File: src/rtl/mfp_clock_rate_controller.sv
// Programmable clock-enable generator with three divided rates, halt, software override and single-step.
// Define MFP_CLOCK_RATE_STEP_EN to build the single-step state, step_req synchronizer and edge detector.
module mfp_clock_rate_controller #(
    parameter int DIV_POW_FASTEST = 1,
    parameter int DIV_POW_MID     = 22,
    parameter int DIV_POW_SLOWEST = 26
) (
    input  logic       clki,
    input  logic       rst,
    input  logic       sel_lo,
    input  logic       sel_mid,
    input  logic       sw_we,
    input  logic [2:0] sw_data,
    input  logic       step_mode,
    input  logic       step_req,
    output logic       tick,
    output logic       clko,
    output logic [1:0] cur_rate,
    output logic       rate_pending
);

    localparam int W = DIV_POW_SLOWEST;
    localparam logic [W-1:0] ONES      = '1;
    localparam logic [W-1:0] TERM_FAST = ONES >> (W - DIV_POW_FASTEST);
    localparam logic [W-1:0] TERM_MID  = ONES >> (W - DIV_POW_MID);
    localparam logic [W-1:0] TERM_SLOW = ONES;

`ifdef MFP_CLOCK_RATE_STEP_EN
    typedef enum logic [1:0] {RUN, HALT, STEP} state_t;
`else
    typedef enum logic [1:0] {RUN, HALT} state_t;
`endif

    state_t       state, state_next;
    logic [W-1:0] cnt, cnt_next, term;
    logic [2:0]   ovr;
    logic [1:0]   req_rate, rate_next;
    logic         init, wrap, step_fire, tick_next;

    always_comb begin
        if (ovr[2])       req_rate = ovr[1:0];
        else if (sel_lo)  req_rate = 2'b10;
        else if (sel_mid) req_rate = 2'b01;
        else              req_rate = 2'b00;
    end

    assign rate_pending = (req_rate != cur_rate);

    always_comb begin
        case (cur_rate)
            2'b00:   term = TERM_FAST;
            2'b01:   term = TERM_MID;
            default: term = TERM_SLOW;
        endcase
    end

    assign wrap = (state == RUN) && (cnt == term);

`ifdef MFP_CLOCK_RATE_STEP_EN
    logic sync1, sync2, sync3, edge_q;

    // Edge is registered so a step tick lands 3 cycles after step_req is first sampled high.
    always_ff @(posedge clki) begin
        if (rst) begin
            sync1  <= 1'b0;
            sync2  <= 1'b0;
            sync3  <= 1'b0;
            edge_q <= 1'b0;
        end else begin
            sync1  <= step_req;
            sync2  <= sync1;
            sync3  <= sync2;
            edge_q <= sync2 & ~sync3;
        end
    end

    assign step_fire = (state == STEP) && edge_q;
`else
    logic unused_step;
    assign unused_step = step_mode ^ step_req;
    assign step_fire   = 1'b0;
`endif

    // The first cycle after reset applies the resolved request immediately and restarts the count.
    always_comb begin
        cnt_next  = cnt;
        rate_next = cur_rate;
        if (init) begin
            cnt_next  = '0;
            rate_next = req_rate;
        end else begin
            case (state)
                RUN: begin
                    if (wrap) begin
                        cnt_next  = '0;
                        rate_next = req_rate;
                    end else begin
                        cnt_next = cnt + W'(1);
                    end
                end
                HALT: begin
                    cnt_next  = '0;
                    rate_next = req_rate;
                end
`ifdef MFP_CLOCK_RATE_STEP_EN
                STEP: begin
                    rate_next = req_rate;
                    if (!step_mode) cnt_next = '0;
                end
`endif
                default: ;
            endcase
        end
    end

    always_ff @(posedge clki) begin
        if (rst) state <= RUN;
        else     state <= state_next;
    end

    always_comb begin
        state_next = (rate_next == 2'b11) ? HALT : RUN;
`ifdef MFP_CLOCK_RATE_STEP_EN
        if (step_mode) state_next = STEP;
`endif
    end

    always_comb begin
        tick_next = (wrap && !init) || step_fire;
    end

    always_ff @(posedge clki) begin
        if (rst) begin
            cnt      <= '0;
            ovr      <= '0;
            cur_rate <= 2'b00;
            tick     <= 1'b0;
            clko     <= 1'b0;
            init     <= 1'b1;
        end else begin
            cnt      <= cnt_next;
            cur_rate <= rate_next;
            tick     <= tick_next;
            clko     <= clko ^ tick_next;
            init     <= 1'b0;
            if (sw_we) ovr <= sw_data;
        end
    end

endmodule

File: config.mk
export PLATFORM = ihp-sg13g2
export DESIGN_NAME = mfp_clock_rate_controller
export DESIGN_NICKNAME = d
export VERILOG_FILES = /design/src/rtl/mfp_clock_rate_controller.sv
export SDC_FILE = /design/constraint.sdc
export NUM_CORES = 1
export LEC_CHECK = 0
export BUFFER_PORTS_ARGS = -buffer_cell sg13g2_buf_2
export CELL_PAD_IN_SITES_DETAIL_PLACEMENT = 1
export CELL_PAD_IN_SITES_GLOBAL_PLACEMENT = 2
export CORE_UTILIZATION = 30
export CTS_CLUSTER_SIZE = 4
export DETAILED_ROUTE_END_ITERATION = 6
export GPL_TIMING_DRIVEN = 0
export PLACE_DENSITY = 0.66
export SKIP_LAST_GASP = 1
export SYNTH_ARGS = -nofsm -noshare
export SYNTH_HDL_FRONTEND = slang
export SYNTH_SLANG_ARGS = --single-unit
export TNS_END_PERCENT = 30
File: constraint.sdc
create_clock -name clki -period 1.5 [get_ports clki]
set_input_delay 0.075 -clock clki [delete_from_list [all_inputs] [get_ports clki]]
set_output_delay 0.075 -clock clki [all_outputs]
set_load 0.02 [all_outputs]
**Word level (Yosys, flattened, before mapping)**

Index checks and enable logic that the tools add are counted.

- Output and inout bits: 5
- Register bits: 36
- Logic and storage cells: 32

- Multiplexer cells: 11
- Reduce and logical (&&, ||, !) cells: 7
- Add/sub/neg operators: 1
- Bitwise logic cells: 1
- Eq/ne operators: 5

Operators by type and width:

| cell | number |
|---|---|
| $pmux W26 S2 | 2 |
| $add A26 B1 Y26 const B | 1 |
| $eq A26 B26 Y1 | 1 |
| $mux W26 | 1 |
| $mux W2 | 4 |
| $eq A2 B1 Y1 const B | 2 |
| $logic_not A2 Y1 | 2 |
| $pmux W2 S2 | 1 |
| $mux W1 | 3 |
| $eq A2 B2 Y1 const B | 1 |
| $logic_and A1 B1 Y1 | 2 |
| $ne A2 B2 Y1 | 1 |
| $reduce_bool A2 Y1 | 1 |
| $reduce_or A2 Y1 | 1 |
| $logic_not A1 Y1 | 1 |
| $xor A1 B1 Y1 | 1 |

**Longest topological paths before layout**

Gate-level depths: netlist of the first run.

- Depth in word-level cells: 9
- Depth in mapped cells: 8
- Gate-level depth less buffers: 5

**Worst setup path after synthesis of the first run**

Ideal clock, no wire load.

- Kind: register -> register
- From: register cnt[2]
- To: register cnt[13]
- Path buffers: 3
- Slack: 0.303 ns
- Stages on the path, launching flop included: 9
- Arrival: 1.077 ns
- Required time: 1.380 ns
- Cell sequence: dfrbpq_1 > nand4_1 > nor4_1 > a22oi_1 > buf_4 > o21ai_1 > buf_8 > buf_16 > nor2_2

- Word-level cells in the longest chain between the ends: 4

Ends and longest elaborated chain:

| element | RTL line | RTL |
|---|---|---|
| start, declared | 35 | `logic [W-1:0] cnt, cnt_next, term;` |
| start signal, assigned | 141 | `cnt <= cnt_next;` |
| parallel branches: the longest is 2 deep, another holds $add A26 B1 Y26 | - |  |
| $mux W26 (*) | 94 | `if (wrap) begin` |
| $pmux W26 S2 (*) | 92 | `case (state)` |

Mark *: on every way between the ends.
A chain may end at the register's enable or synchronous reset.

**Final worst setup path of the first run**

- From: register cnt[10]
- To: register cnt[24]

Same word-level chain as after synthesis.

==> results of run 1 <==
==> cell usage in the layout, fill, tap and decap left out, drive strengths merged <==
master and count:
a22oi 2, tiehi 35, nand2 15, mux2 3, nor2b 2, dfrbpq 35
xnor2 9, and3 1, o21ai 5, and4 3, nor3 7, inv 8
xor2 18, nand4 9, nor4 8, nor2 32, a21o 1, or3 1
and2 7, or2 2, buf 46, a21oi 3, nand3b 1, dlygate4sd3 3
nand3 15, nand2b 4
==> worst register-to-register path, stage delays in order, from the launching register on <==
cell      delay (ns)
dfrbpq_2        0.22
nand3_1         0.10
buf_4           0.11
nor4_2          0.14
a22oi_1         0.09
buf_4           0.10
o21ai_1         0.13
buf_8           0.13
buf_16          0.07
buf_4           0.12
nor2_2          0.05
==> cell type report <==
class | count | area (sq um) | share of cell area, %
buffer | 6 | 145 | 3.40
clock buffer | 9 | 131 | 3.06
clock inverter | 5 | 27.2 | 0.637
inverter | 3 | 16.3 | 0.382
multi-input combinational | 148 | 1640 | 38.3
sequential | 35 | 1740 | 40.7
tie | 35 | 254 | 5.94
timing repair buffer | 34 | 327 | 7.64
==> state kept, by name, summed over array words and instances (netlist names) <==
name and flops:
tick 1, cnt 26, clko 1, cur_rate 2, state 1, ovr 3
init 1
==> per-layer routing <==
metal   part of all wire (%)  wire length (um)
Metal5                     0                 0
Metal4                   1.5                89
Metal3                    42              2560
Metal2                    56              3420
==> per-stage QoR <==
| step | instances | hold WS, ns | worst slack [ns] | instance area [sq um] |
|---|---|---|---|---|
| floorplan | 227 | 0.107 | 0.303 | 3710 |
| global placement | 239 | 0.177 | 0.0962 | 3820 |
| detailed placement | 244 | 0.178 | -0.197 | 3860 |
| CTS | 262 | 0.000330 | 0.0103 | 4090 |
| global route | 275 | 0.0193 | -0.00228 | 4270 |
| finish | 275 | 0.0292 | 0.108 | 4270 |
==> synthesized netlist by cell type (2+ instances only) <==
cell	n
and4_1	2
a22oi_1	2
nand2_1	15
nor3_1	6
nand3_1	15
nor2_1	12
dfrbpq_1	35
inv_1	3
and2_1	7
buf_16	2
mux2_1	3
nand4_1	9
nor2b_1	2
nand2b_1	4
o21ai_1	5
a21oi_1	3
xor2_1	18
nor4_1	8
xnor2_1	9
nor2_2	20
==> how the worst max path moves through the flow <==
stage	from	endpoint	slack [ns]
after detailed placement	cnt[2]$_SDFF_PP0_	cnt[24]$_SDFF_PP0_	-0.20
after CTS	cnt[5]$_SDFF_PP0_	cnt[25]$_SDFF_PP0_	0.01
final	cnt[10]$_SDFF_PP0_	cnt[24]$_SDFF_PP0_	0.11
after floorplan	cnt[2]$_SDFF_PP0_	cnt[13]$_SDFF_PP0_	0.30
after global placement	cnt[6]$_SDFF_PP0_	cnt[25]$_SDFF_PP0_	0.1
after global routing	cnt[7]$_SDFF_PP0_	cnt[25]$_SDFF_PP0_	-0.002
==> power by group through the flow <==
stage	clock network [mW]	logic, mW	registers [mW]
2_1_floorplan	0	0.0824	1.30
3_3_place_gp	0	0.116	1.30
3_5_place_dp	0	0.118	1.30
4_1_cts	0.495	0.122	1.29
5_1_grt	0.541	0.142	1.29
6_report	0.464	0.127	1.29
==> cells by family after synthesis <==
group           share of synthesized area [%]
buf+inv                                  4.66
mux                                      1.57
xor+xnor                                 11.3
other cells                             0.209
compound gates                           3.09
flops                                    49.5
simple gates                             29.7
==> timing repair <==
action | CTS | global route
setup buffers | 3 | 11
hold endpoints to repair | 1 | 2
setup endpoints to repair | 17 | 17
hold buffers | 1 | 2
pin swaps | 2 | 9
gates cloned | 0 | 0
resized for setup | 8 | 17
==> results.md, run 1 <==
- Worst-path cell chain: nand3_1 -> buf_4 -> nor4_2 -> a22oi_1 -> buf_4 -> o21ai_1 -> buf_8 -> buf_16 -> buf_4 -> nor2_2
- Critical path's slowest cell: dfrbpq_2
- IO buf count: 12
- CTS Sinks: 35
- Hold Startpoint: sw_data[1]
- GR Util Metal3: 7.07%
- Clk slew on worst S/H paths: 0.04 ns
- DR vias: 1470
- First-pass GRT wire length: 9660 um
- Num CTS Buffers: 9
- Clk buf depth: 2
- End of the worst hold path: ovr[1]$_SDFFE_PP0P_
- Levels on crit path: 10
- Internal power: 1.57 mW
- Crit start category: flip-flop
- Final hold violation count: 0
- Die ar.: 20300 sq um
- Max-slew violation count: 0
- CP Data Required Time: 1.61 ns
- Number of diodes: 0
- Setup TNS: 0 ns
- Area growth from synthesis to layout: 23.4%
- Post-synth top area share: 49.5%
- Ranking of synthesized cells by area: dfrbpq_1 49%, xor2_1 7.5%, nor2_2 6.3%, nand3_1 3.9%, xnor2_1 3.8%
- Die Y-Extent: 142 um
- Switching power: 0.310 mW
- Fin Clk Skew: 0.00414 ns
- Vias in the first global route: 1588
- Max Clock Freq: 0.718 GHz
- Chip width: 142 um
- Hpwl dp: 4400 um
- #FFs+latches synth: 35
- Crit-path max cell delay: 0.22 ns
- Drt pass-1 iters: 5
- Vias per inst: 5.35
- CTS Root Cell: buf_4
- DRT iter0 DRCs: 77
- Number of routed nets with antenna violations: 0
- Filler cell count: 806
- R2R setup slack: 0.11 ns
- Nets: 282
- HP Class: in2reg
- Seq pwr share: 68.5%
- Worst Path Buf+Inv: 5
- Cells after synthesis: 193
- Crit-path most repeated cell: buf_4
- Ys flop type: dfrbpq_1
- Relative slew slack: 86.5%
- Endpoints failing setup: 0
- GR peak layer: Metal2
- Share of cells above drive strength 1: 26.9%
- Metal4 usage: 0%
- Area leader, netlist: dfrbpq_1
- Setup CP Type: reg2reg
- # DRC: 0
- Fin crit period: 1.39 ns
- Pins over their fanout limit: 0
- Netlist cell types: 33
- Worst R2R End: cnt[24]$_SDFF_PP0_
- CP arrival: 1.50 ns
- Period utilization: 92.8%
- Hold path depth: 3
- Latest clock arrival within the worst-skew pair: 0.23 ns
- Slew @ Worst Pin: 0.339 ns
- Util after Layout: 37.7%
- Reg2Reg Depth: 10
- DR WL/cell: 22.1 um
- Worst IR Drop VDD: 2.30 mV
- Pin count of the biggest net entering global routing: 9
- Syn Area/Cell: 18.0 sq um
- Starting Density: 30.6%
- Htree depth: 3
- Sw Share: 16.5%
- Seq/Total Area, Yosys: 49.5%
- LEAKAGE: 438 nW
- PwrDens: 440 nW/um^2
- Total power draw: 1.88 mW
- Initial antenna violation count: 0
- TritonCTS clock tree: done
- Clock share of power: 24.7%
- Yosys warnings: 1
- Core Area: 11300 sq um
- WL final: 6070 um
- Tap cells: 0
- Total track usage: 4.41%
- Status: finished clean
- CP Max Fanout: 8
- Maxcap violations: 0
- Grt total ovfl: 0
- Comb power frac: 6.8%
- Post-Synthesis Cell Area: 3470 sq um
- Top Family by Delay on Critical Path: buffers and inverters
- Setup crit end kind: flip-flop
- Placer Congestion: 0.457
- R2r startpoint: cnt[10]$_SDFF_PP0_
- Metal2 Usage GRT: 11.0%
- Ports: 15
- Row count: 28
No activity file was read; power rests on OpenSTA's default activity.
==> inputs of run 2 (changes only) <==
--- a/config.mk
+++ b/config.mk
@@ -5,6 +5,7 @@
 export SDC_FILE = /design/constraint.sdc
 export NUM_CORES = 1
 export LEC_CHECK = 0
+export ABC_AREA = 1
 export BUFFER_PORTS_ARGS = -buffer_cell sg13g2_buf_2
 export CELL_PAD_IN_SITES_DETAIL_PLACEMENT = 1
 export CELL_PAD_IN_SITES_GLOBAL_PLACEMENT = 2
@@ -12,7 +13,7 @@
 export CTS_CLUSTER_SIZE = 4
 export DETAILED_ROUTE_END_ITERATION = 6
 export GPL_TIMING_DRIVEN = 0
-export PLACE_DENSITY = 0.66
+export PLACE_DENSITY = 0.69
 export SKIP_LAST_GASP = 1
 export SYNTH_ARGS = -nofsm -noshare
 export SYNTH_HDL_FRONTEND = slang
==> results.md, run 2 <==
- Htree depth: 3
- Worst IR Drop VDD: 4.51 mV
- Vias in the first global route: 1771
- Final Cell Area: 4150 sq um
- First-pass GRT wire length: 9990 um
- CTS Root Cell: buf_4
- Biggest regs: cnt x26, ovr x3, cur_rate x2
- Hold slack: 0.0300 ns
- Row count: 27
- CP Capture Point: cnt[19]$_SDFF_PP0_
- Post-synth top area share: 50.6%
- Total track usage: 4.59%
- Simple-Gate Fraction of Synth Area: 36.1%
- Pin count of the biggest net entering global routing: 9
- Largest register FFs: 26
- Number of diodes: 0
- TritonCTS clock tree: done
- HP Class: in2reg
- Worst Setup SP: cnt[3]$_SDFF_PP0_
- LEAKAGE: 397 nW
- R2R setup slack: 0.14 ns
- CP Data Required Time: 1.58 ns
- Hold path depth: 2
- DR WL/cell: 18.9 um
- R2r startpoint: cnt[3]$_SDFF_PP0_
- Maxcap violations: 0
- Multi-input gate area: 1460 sq um
- RSZ-0062 raised after global routing: true
- Ranking of synthesized cells by area: dfrbpq_1 51%, nor2_1 11%, nand2_1 7.1%, nor3_1 6.2%, inv_1 5.5%
- Area growth from synthesis to layout: 22.4%
- Most frequent cell after synthesis: nor2_1
- Syn Area/Cell: 14.2 sq um
- Cell Area, Placed: 3760 sq um
- Mux contribution to synthesized area: 0%
- Placer Congestion: 0.486
- Area leader, netlist: dfrbpq_1
- Initial antenna violation count: 0
- Vias per inst: 5.00
- Reg2Reg Depth: 9
- IO buf count: 12
- DR vias: 1590
- Filler cell count: 813
- Max-slew violation count: 0
- PwrDens: 455 nW/um^2
- Endpoints failing setup: 0
- Chip width: 141 um
- Netlist cell types: 24
- XOR/XNOR Fraction of Synth Area: 1.71%
- Cells after synthesis: 238
- Period utilization: 90.5%
- Yosys warnings: 1
- Slew @ Worst Pin: 0.219 ns
- CP Max Fanout: 5
- Pins over their fanout limit: 0
- Crit start category: flip-flop
- CTS Sinks: 35
- Post-Synthesis Cell Area: 3390 sq um
- Core Area: 10800 sq um
- #FFs+latches synth: 35
- Total power draw: 1.89 mW
- Num CTS Buffers: 9
- WL final: 6000 um
- # DRC: 0
- FF/Latch Area: 1720 sq um
- Clk buf depth: 2
- Ys flop type: dfrbpq_1
- Number of routed nets with antenna violations: 0
- Final hold violation count: 0
- Setup crit end kind: flip-flop
- Tap cells: 0
- Die Y-Extent: 141 um
- Most frequent cells in the layout: 50 x nor2_1, 39 x inv_1, 35 x tiehi
- Worst R2R End: cnt[19]$_SDFF_PP0_
- Nets: 325
- Starting Density: 31.4%
- DRT iter0 DRCs: 58
- Top post-synthesis cells by count: 52 x nor2_1, 35 x dfrbpq_1, 34 x inv_1, 33 x nand2_1, 23 x nor3_1
- Share of cells above drive strength 1: 17.0%
- Clk slew on worst S/H paths: 0.04 ns
- Relative slew slack: 91.3%
- Die ar.: 20000 sq um
- CP arrival: 1.44 ns
- Latest clock arrival within the worst-skew pair: 0.23 ns
- Largest family of logic cells by synthesized area: simple AND/OR/NAND/NOR gates
- Fin crit period: 1.36 ns
- Max Clock Freq: 0.736 GHz
- Setup CP Type: reg2reg
- Status: finished clean
- Compound-Gate Fraction of Synth Area: 4.07%
- Fin Clk Skew: 0.00833 ns
- Most common cell after layout, fill and taps aside: nor2_1
- Ports: 15
- Drt pass-1 iters: 4
- Grt total ovfl: 0
- Top reg by flops: cnt
- Hpwl dp: 4540 um
- Seq/Total Area, Yosys: 50.6%
-- run 2: repair_timing --
item	CTS	global route
setup endpoints to repair	19	22
setup buffers	4	10
hold buffers	1	3
resized for setup	3	14
pin swaps	2	6
endpoints found under the hold margin	1	3
-- run 2: how the worst min path moves through the flow --
stage / start / to / slack, ns
after floorplan: rst / init$_DFF_P_ / 0.11
after global placement: rst / init$_DFF_P_ / 0.22
after CTS: sw_data[2] / ovr[2]$_SDFFE_PP0P_ / 0.002
after detailed placement: rst / init$_DFF_P_ / 0.22
final: sw_we / ovr[1]$_SDFFE_PP0P_ / 0.03
after global routing: sw_we / ovr[1]$_SDFFE_PP0P_ / 0.004
-- run 2: cells by family (layout without fill, tap and decap cells) --
family / after synthesis / in the layout
buffers and inverters: 38 / 84
and+or+nand+nor: 145 / 145
xor gates and xnor gates: 4 / 4
other: 1 / 35
DFF: 35 / 35
AOI/OAI and AO/OA: 15 / 15
-- run 2: per-stage QoR --
step	setup slack (ns)	std cells	utilization (%)	TNS, ns
detailed placement	-0.140	286	34.9	-1.66
floorplan	0.335	272	-	0
finish	0.142	318	38.5	0
global placement	-0.0465	284	34.7	-0.0617
CTS	0.00101	305	36.8	0
global route	-0.0422	318	38.5	-0.169
-- run 2: worst max-delay path, cell delays in order (launching register included) --
cell	delay (ns)
dfrbpq_1	0.22
nand2_2	0.11
nor3_2	0.19
nand4_1	0.12
buf_2	0.13
nor2_2	0.11
nand2_1	0.11
inv_2	0.06
nor2_1	0.05
nor3_1	0.13
-- run 2: power by group --
part	switching, mW	internal [mW]
logic	0.0689	0.0509
clock network	0.243	0.230
registers	0.0126	1.28
-- run 2: cell type report --
type	count	area share, %
sequential	35	41.5
multi-input combinational	164	35.3
timing repair buffer	32	7.26
tie	35	6.12
inverter	36	4.90
clock buffer	9	3.15
buffer	2	1.14
clock inverter	5	0.656
-- run 2: per-layer routing --
layer / wire length, um / track usage (%) / vias to the layer above / part of all wire, %
Metal3: 3010 / 8.57 / 6 / 50
Metal2: 2970 / 9.89 / 687 / 50
Metal5: 0 / 0 / - / 0
Metal4: 23 / 0 / 0 / 0.38
Metal1: - / - / 897 / -
==> inputs of run 3 (changes only) <==
--- a/config.mk
+++ b/config.mk
@@ -9,11 +9,11 @@
 export BUFFER_PORTS_ARGS = -buffer_cell sg13g2_buf_2
 export CELL_PAD_IN_SITES_DETAIL_PLACEMENT = 1
 export CELL_PAD_IN_SITES_GLOBAL_PLACEMENT = 2
-export CORE_UTILIZATION = 30
+export CORE_UTILIZATION = 38
 export CTS_CLUSTER_SIZE = 4
 export DETAILED_ROUTE_END_ITERATION = 6
 export GPL_TIMING_DRIVEN = 0
-export PLACE_DENSITY = 0.69
+export PLACE_DENSITY = 0.84
 export SKIP_LAST_GASP = 1
 export SYNTH_ARGS = -nofsm -noshare
 export SYNTH_HDL_FRONTEND = slang
==> results.md, run 3 (synthesized netlist as in run 2, its figures left out) <==
- Area growth from synthesis to layout: 20.3%
- Chip width: 129 um
- Number of routed nets with antenna violations: 0
- Number of diodes: 0
- Max-slew violation count: 0
- Row count: 24
- Total track usage: 5.27%
- # DRC: 0
- Worst-path cell chain: nand2_2 -> nor3_2 -> nand2_1 -> nor2_1 -> nand3_1 -> nor3_1 -> nor2_1 -> nor3_1
- Initial antenna violation count: 0
- Hpwl dp: 4310 um
- Crit-path max cell delay: 0.24 ns
- Setup CP Type: reg2reg
- Clk buf depth: 2
- Most common cell after layout, fill and taps aside: nor2_1
- CP Max Fanout: 5
- Seq pwr share: 69.2%
- Worst Path Buf+Inv: 0
- Share of cells above drive strength 1: 15.7%
- Setup WS post-layout: 0.158 ns
- Pin count of the biggest net entering global routing: 9
- Vias per inst: 4.90
- Placer Congestion: 0.452
- Vias in the first global route: 1717
- Top Family by Delay on Critical Path: simple AND/OR/NAND/NOR gates
- Starting Density: 39.7%
- Comb power frac: 6.2%
- CP arrival: 1.43 ns
- Pre-CTS WS: -0.0781 ns
- Worst R2R End: cnt[17]$_SDFF_PP0_
- CTS Root Cell: buf_4
- Core Area: 8530 sq um
- HP Class: in2reg
- Fin crit period: 1.34 ns
- Drt pass-1 iters: 4
- Htree depth: 3
- Pins over their fanout limit: 0
- Util after Layout: 47.7%
- Internal power: 1.56 mW
- TritonCTS clock tree: done
- Most frequent cells in the layout: 50 x nor2_1, 39 x inv_1, 35 x tiehi
- Switching power: 0.309 mW
- Num CTS Buffers: 9
- Inst Count DP: 286
- Final cell count without fillers: 313
- Relative slew slack: 92.1%
- CP Data Required Time: 1.59 ns
- Largest register FFs: 26
- Fin Clk Skew: 0.00369 ns
- Clock share of power: 24.5%
- Worst IR Drop VDD: 5.40 mV
- WL final: 5690 um
- Nets: 320
- Status: finished clean
- LEAKAGE: 259 nW
- PwrDens: 459 nW/um^2
- Die Y-Extent: 129 um
- Die ar.: 16700 sq um
- Final hold violation count: 0
- Crit start category: flip-flop
- Top reg by flops: cnt
- IO buf count: 12
- Maxcap violations: 0
- Levels on crit path: 8
- R2R setup slack: 0.16 ns
- Reg2Reg Depth: 8
- Endpoints failing setup: 0
- Latest clock arrival within the worst-skew pair: 0.22 ns
- Critical path's slowest cell: dfrbpq_1
- First-pass GRT wire length: 9500 um
- Worst Setup SP: cnt[1]$_SDFF_PP0_
- Setup TNS: 0 ns
- Sw Share: 16.5%
- Grt total ovfl: 0
- Tap cells: 0
- Ports: 15
- DRT iter0 DRCs: 65
- Slew @ Worst Pin: 0.198 ns
- R2r startpoint: cnt[1]$_SDFF_PP0_
- DR vias: 1534
- Biggest regs: cnt x26, ovr x3, cur_rate x2
- DR WL/cell: 18.2 um
- Total power draw: 1.87 mW
- Period utilization: 89.4%
- Clk slew on worst S/H paths: 0.04 ns
- CTS Sinks: 35
- Setup crit end kind: flip-flop
- CP Capture Point: cnt[17]$_SDFF_PP0_
- Max Clock Freq: 0.745 GHz
[run 3: changes by cell type in the layout (fill, tap and decap cells not counted)]
cell           delta
buf_1             -3
dfrbpq_1          +2
dfrbpq_2          -2
dlygate4sd3_1     -2
nand2_1           +2
nand2_2           -2
nor3_1            +1
nor3_2            -1
[run 3: repair_timing]
item | 4_1_cts | 5_1_grt
setup buffers | 1 | 10
hold buffers | 1 | 1
setup endpoints to repair | 16 | 20
hold endpoints to repair | 2 | 1
resized for setup | 3 | 8
pin swaps | 1 | 5
[run 3: layout make-up]
type                            instances  area [sq um]
Clock buffer                            9           131
Sequential cell                        35          1720
Tie cell                               35           254
Clock inverter                          5          27.2
Fill cell                             643          4460
Inverter                               36           203
Multi-Input combinational cell        164          1450
Timing Repair Buffer                   27           247
Buffer                                  2          47.2
[run 3: per-layer routing]
layer   routed length, um  track usage, %
Metal2               3240            12.9
Metal3               2360            8.64
Metal4                 78               0
Metal5                  0               0
[run 3: power groups by stage]
stage | registers, mW | logic (mW) | clock network [mW]
3_5_place_dp | 1.31 | 0.110 | 0
6_report | 1.29 | 0.117 | 0.459
2_1_floorplan | 1.31 | 0.0715 | 0
4_1_cts | 1.29 | 0.114 | 0.480
5_1_grt | 1.30 | 0.134 | 0.513
3_3_place_gp | 1.31 | 0.107 | 0
[run 3: worst register-to-register path, stage by stage (launching register included)]
cell and delay [ns]:
dfrbpq_1 0.24, nand2_2 0.11, nor3_2 0.16, nand2_1 0.12
nor2_1 0.14, nand3_1 0.14, nor3_1 0.16, nor2_1 0.06
nor3_1 0.09
[run 3: how the worst min path moves through the flow]
stage	startpoint	end	slack [ns]	depth (start not counted)
global placement	rst	init$_DFF_P_	0.21	1
global route	sw_data[1]	ovr[1]$_SDFFE_PP0P_	0.004	3
floorplan	rst	init$_DFF_P_	0.11	0
finish	sw_data[0]	ovr[0]$_SDFFE_PP0P_	0.02	3
detailed placement	rst	init$_DFF_P_	0.21	1
CTS	sw_data[1]	ovr[1]$_SDFFE_PP0P_	0.007	3
[run 3: metrics by stage]
stage	hold WS, ns	area, sq um
after CTS	0.00730	3950
after floorplan	0.107	3630
after global routing	0.00405	4080
after global placement	0.214	3740
after detailed placement	0.214	3760
final	0.0182	4080
